File: src/rtl/mano_mem_arbiter.sv
// Round-robin arbiter and access sequencer for the single-port main memory.
// Port 0 is the instruction-side miss path, port 1 the data-side miss/write-back path.
module mano_mem_arbiter #(
  parameter int ADDR_W  = 12,
  parameter int DATA_W  = 16,
  parameter int MEM_LAT = 2
) (
  input  logic              clk,
  input  logic              clr,
  input  logic              r0_req,
  input  logic              r0_wr,
  input  logic [ADDR_W-1:0] r0_addr,
  input  logic [DATA_W-1:0] r0_wdata,
  output logic              r0_ack,
  output logic [DATA_W-1:0] r0_rdata,
  input  logic              r1_req,
  input  logic              r1_wr,
  input  logic [ADDR_W-1:0] r1_addr,
  input  logic [DATA_W-1:0] r1_wdata,
  output logic              r1_ack,
  output logic [DATA_W-1:0] r1_rdata,
  output logic [ADDR_W-1:0] mem_addr,
  output logic              mem_rd,
  output logic              mem_wr,
  output logic [DATA_W-1:0] mem_dout,
  input  logic [DATA_W-1:0] mem_din,
  output logic              busy,
  output logic              grant
);

  typedef enum logic [1:0] {
    IDLE   = 2'd0,
    ACCESS = 2'd1,
    DONE   = 2'd2
  } state_t;

  localparam logic [3:0] LAT_INIT = 4'(MEM_LAT - 1);

  state_t              state_q,    state_d;
  logic [3:0]          lat_cnt_q,  lat_cnt_d;
  logic [ADDR_W-1:0]   mem_addr_q, mem_addr_d;
  logic                mem_rd_q,   mem_rd_d;
  logic                mem_wr_q,   mem_wr_d;
  logic [DATA_W-1:0]   mem_dout_q, mem_dout_d;
  logic                r0_ack_q,   r0_ack_d;
  logic                r1_ack_q,   r1_ack_d;
  logic [DATA_W-1:0]   r0_rdata_q, r0_rdata_d;
  logic [DATA_W-1:0]   r1_rdata_q, r1_rdata_d;
  logic                busy_q,     busy_d;
  logic                grant_q,    grant_d;

  logic                win;
  logic                win_wr;

  always_comb begin
    state_d    = state_q;
    lat_cnt_d  = lat_cnt_q;
    mem_addr_d = mem_addr_q;
    mem_rd_d   = mem_rd_q;
    mem_wr_d   = mem_wr_q;
    mem_dout_d = mem_dout_q;
    r0_ack_d   = 1'b0;
    r1_ack_d   = 1'b0;
    r0_rdata_d = r0_rdata_q;
    r1_rdata_d = r1_rdata_q;
    busy_d     = busy_q;
    grant_d    = grant_q;
    // A tie goes to the port that did not own the previous access.
    win        = (r0_req && r1_req) ? ~grant_q : r1_req;
    win_wr     = win ? r1_wr : r0_wr;

    case (state_q)
      IDLE: begin
        if (r0_req || r1_req) begin
          grant_d    = win;
          mem_addr_d = win ? r1_addr  : r0_addr;
          mem_dout_d = win ? r1_wdata : r0_wdata;
          mem_wr_d   = win_wr;
          mem_rd_d   = ~win_wr;
          lat_cnt_d  = LAT_INIT;
          busy_d     = 1'b1;
          state_d    = ACCESS;
        end
      end
      ACCESS: begin
        if (lat_cnt_q == 4'd0) begin
          if (mem_rd_q) begin
            if (grant_q) r1_rdata_d = mem_din;
            else         r0_rdata_d = mem_din;
          end
          mem_rd_d = 1'b0;
          mem_wr_d = 1'b0;
          r0_ack_d = ~grant_q;
          r1_ack_d = grant_q;
          state_d  = DONE;
        end else begin
          lat_cnt_d = lat_cnt_q - 4'd1;
        end
      end
      DONE: begin
        busy_d  = 1'b0;
        state_d = IDLE;
      end
      default: begin
        state_d  = IDLE;
        mem_rd_d = 1'b0;
        mem_wr_d = 1'b0;
        busy_d   = 1'b0;
      end
    endcase
  end

  // Reset wins over everything, including an access in flight.
  always_ff @(posedge clk) begin
    if (!clr) begin
      state_q    <= IDLE;
      lat_cnt_q  <= 4'd0;
      mem_addr_q <= '0;
      mem_rd_q   <= 1'b0;
      mem_wr_q   <= 1'b0;
      mem_dout_q <= '0;
      r0_ack_q   <= 1'b0;
      r1_ack_q   <= 1'b0;
      r0_rdata_q <= '0;
      r1_rdata_q <= '0;
      busy_q     <= 1'b0;
      grant_q    <= 1'b1;
    end else begin
      state_q    <= state_d;
      lat_cnt_q  <= lat_cnt_d;
      mem_addr_q <= mem_addr_d;
      mem_rd_q   <= mem_rd_d;
      mem_wr_q   <= mem_wr_d;
      mem_dout_q <= mem_dout_d;
      r0_ack_q   <= r0_ack_d;
      r1_ack_q   <= r1_ack_d;
      r0_rdata_q <= r0_rdata_d;
      r1_rdata_q <= r1_rdata_d;
      busy_q     <= busy_d;
      grant_q    <= grant_d;
    end
  end

  assign mem_addr = mem_addr_q;
  assign mem_rd   = mem_rd_q;
  assign mem_wr   = mem_wr_q;
  assign mem_dout = mem_dout_q;
  assign r0_ack   = r0_ack_q;
  assign r1_ack   = r1_ack_q;
  assign r0_rdata = r0_rdata_q;
  assign r1_rdata = r1_rdata_q;
  assign busy     = busy_q;
  assign grant    = grant_q;

endmodule

File: config.mk
export PLATFORM = ihp-sg13g2
export DESIGN_NAME = mano_mem_arbiter
export DESIGN_NICKNAME = d
export VERILOG_FILES = /design/src/rtl/mano_mem_arbiter.sv
export SDC_FILE = /design/constraint.sdc
export NUM_CORES = 1
export LEC_CHECK = 0
export BUFFER_PORTS_ARGS = -buffer_cell sg13g2_buf_4
export CORE_UTILIZATION = 50
export DETAILED_ROUTE_END_ITERATION = 8
export PLACE_DENSITY = 0.88
export SLEW_MARGIN = 15
export SYNTH_ARGS = -nofsm -noshare
export SYNTH_HDL_FRONTEND = slang
export SYNTH_SLANG_ARGS = --single-unit
File: constraint.sdc
create_clock -name clk -period 1.3 [get_ports clk]
set_input_delay 0.26 -clock clk [delete_from_list [all_inputs] [get_ports clk]]
set_output_delay 0.26 -clock clk [all_outputs]
set_load 0.01 [all_outputs]
==> metrics.yaml <==
global_routing:
  track_usage: 0.0984
  grt_pass1_wl_um: 23400
  grt_pass1_vias: 3364
  grt-ovfl-total: 0
  grt_max_degree: 17
  antenna_found_initial: 0
clock_network:
  clock_path_buffers: 2
  clk_pin_slew_worst_paths_ns: 0.03
  cts_sinks: 72
  htreeDepth: 4
  cts_tree: "built"
  cts-buffers-inserted: 17
  cts-root-buf: "buf_4"
  cts_hold_buffers: 0
  clock_latency_ns: 0.33
timing:
  fmax_mhz: 834
  tightest_slew_ns: 0.335
  drv_fanout: 1
  period_minus_slack_ns: 1.20
  finalSetupViolCount: 0
  setup_tns_ns: 0
  fin_skew_ns: 0.00283
  drv_slew: 0
  fin_crit_sh: 0.923
  rsz0062_at_grt: "no"
  finalHoldViolCount: 0
  timing.slew.headroom: 0.866
synthesis:
  ys_ff_latch: 72
  syn_area_per_cell_um2: 18.2
  ys_seq_area_frac: 0.563
  syn_area_um2: 6270
  netlist_instances: 345
  ys.warnings.count: 1
  synth_cell_types: 27
pwr:
  peakVddDrop_uv: 7810
  powerDensity_nw_per_um2: 585
  power_w: 0.00553
  power.leakage_nw: 255
setup_path:
  cp.required_ns: 1.51
  cp-end-kind: "flop"
  arrival_ns: 1.41
  critPathLaunch: "lat_cnt_q[2]$_SDFFE_PN0P_"
  critPathLaunchType: "flop"
  cpPeakStageDelay_ns: 0.22
  crit_fanout: 7
  critPathSlowestCell: "dfrbpq_1"
  crit-reg2reg-launch: "lat_cnt_q[2]$_SDFFE_PN0P_"
  criticalPathCategory: "reg -> reg"
  path_cells: "nor4_2, nand4_1, buf_8, buf_2, mux2_1, and2_1"
route:
  detail-route-antenna-nets: 0
  dr.first_iter.drc_count: 237
  drc: 0
  vias: 3257
  wire_per_inst_um: 25.4
  viasPerCell: 5.37
  wl_um: 15400
  drt_first_pass_iters: 4
placement:
  dpl-instance-area_um2: 9000
  port_buffers: 143
  place_inst: 581
  gp_congestion: 0.601
  dp_hpwl_um: 12700
die:
  die_w_um: 147
  rows: 29
  tap_cells: 0
  fp.dieArea_um2: 21600
  die_h_um: 147
  ios: 144
  start_util: 0.513
  fp.coreArea_um2: 12200
hold_path:
  holdCritStartpoint: "mem_din[12]"
  timing.hold.worst.class: "in -> reg"
cells_and_area:
  final_area_um2: 9440
  fin_cells: 606
  n_antenna_cell: 0
  nets: 678
  area_delta_synth_final_pct: 50.7
  nFillCells: 506
  drive_gt1_frac: 0.295
run_status:
  outcome: "finished with violations"
  violations: "max-fanout violations"
run:
  maxCapViolations: 0
[routing by layer]
layer / vias up / wire (um) / global-route usage
Metal4: 2 / 415 / 0
Metal3: 77 / 6440 / 0.144
Metal2: 1458 / 8540 / 0.265
Metal5: - / 6 / 0
Metal1: 1720 / - / -
[state kept, by name (all words and copies together) (netlist names)]
register   flops
r1_rdata      16
busy           1
mem_addr      12
grant          1
lat_cnt_q      4
r0_ack         1
mem_dout      16
r0_rdata      16
state_q        2
r1_ack         1
mem_wr         1
mem_rd         1
[worst paths after layout]
| path | cells after the start | slack [ns] | endpoint |
|---|---|---|---|
| hold / removal | 3 | 0.10 | r1_rdata[12]$_SDFFE_PN0P_ |
| hold reg to reg | 2 | 0.30 | mem_wr$_SDFFE_PN0P_ |
| setup / recovery | 6 | 0.10 | r0_rdata[1]$_SDFFE_PN0P_ |
| setup reg to reg | 6 | 0.10 | r0_rdata[1]$_SDFFE_PN0P_ |
[metrics by stage]
| step | utilization | hold WS [ns] | setup slack [ns] |
|---|---|---|---|
| after detailed placement | 0.738 | 0.300 | 0.113 |
| after global placement | 0.738 | 0.288 | 0.163 |
| final | 0.773 | 0.104 | 0.100 |
| after CTS | 0.773 | 0.0884 | 0.0972 |
| after global routing | 0.773 | 0.0764 | 0.00973 |
| after floorplan | - | 0.294 | 0.210 |
[Yosys cell counts]
library cell,number,area [um2]
a21o_1,30,381
a221oi_1,1,14.5
buf_16,1,45.4
nand2_1,19,138
o21ai_1,62,562
dfrbpq_1,72,3530
nand3_1,3,27.2
buf_2,7,63.5
tiehi,1,7.26
buf_1,21,152
inv_1,5,27.2
nor4_1,1,10.9
nor3_1,3,27.2
mux2_2,4,79.8
nand2b_1,20,181
and2_1,18,163
and3_1,3,38.1
buf_4,1,14.5
mux2_1,13,236
nand4_1,2,21.8
nor2b_1,1,9.07
nand3b_1,1,12.7
nor2_1,3,21.8
and4_1,1,14.5
nor2b_2,1,12.7
nor4_2,1,21.8
a21oi_1,50,454
[report_power, final]
| part | total [W] | switching, W | internal, W |
|---|---|---|---|
| logic | 0.000735 | 0.000347 | 0.000387 |
| registers | 0.00325 | 0.0000670 | 0.00318 |
| clock network | 0.00154 | 0.000600 | 0.000944 |
| total | 0.00553 | 0.00101 | 0.00451 |
[placed cells by master (no fill, tap or decap), types with 4 or more instances in the layout]
cell / instances
mux2_2: 4
o21ai_1: 62
buf_1: 39
nand2b_1: 20
buf_4: 146
tiehi: 72
buf_8: 17
a21o_1: 30
mux2_1: 13
a21oi_1: 50
and2_1: 18
inv_1: 13
dfrbpq_1: 72
buf_2: 10
nand2_1: 19
[cell families after synthesis]
kind of cell    after synthesis  share of synthesized area
compound gates              143                      0.225
simple gates                 77                      0.112
flops                        72                      0.563
buf+inv                      35                     0.0484
mux                          17                     0.0504
other cells                   1                    0.00116
[final cells by class]
| class | instances | area, um2 | share of cell area |
|---|---|---|---|
| clock inverters | 8 | 43.5 | 0.00461 |
| clock buffers | 17 | 392 | 0.0415 |
| multi-input cells | 237 | 2430 | 0.257 |
| flip-flops and latches | 72 | 3530 | 0.374 |
| repair buffers | 195 | 2500 | 0.265 |
| tie cells | 72 | 523 | 0.0553 |
| inverters | 5 | 27.2 | 0.00288 |
[repair_timing]
action,in CTS,in global routing
setup endpoints to repair,0,2
setup buffers,0,0
resized for setup,0,2
[worst max-delay path: cells and delay by family, from the launching register on]
family	cells	cell delay, ns
muxes	1	0.14
DFF	1	0.22
and+or+nand+nor	3	0.48
buffers and inverters	2	0.23
Power figures use the tool's default switching activity.
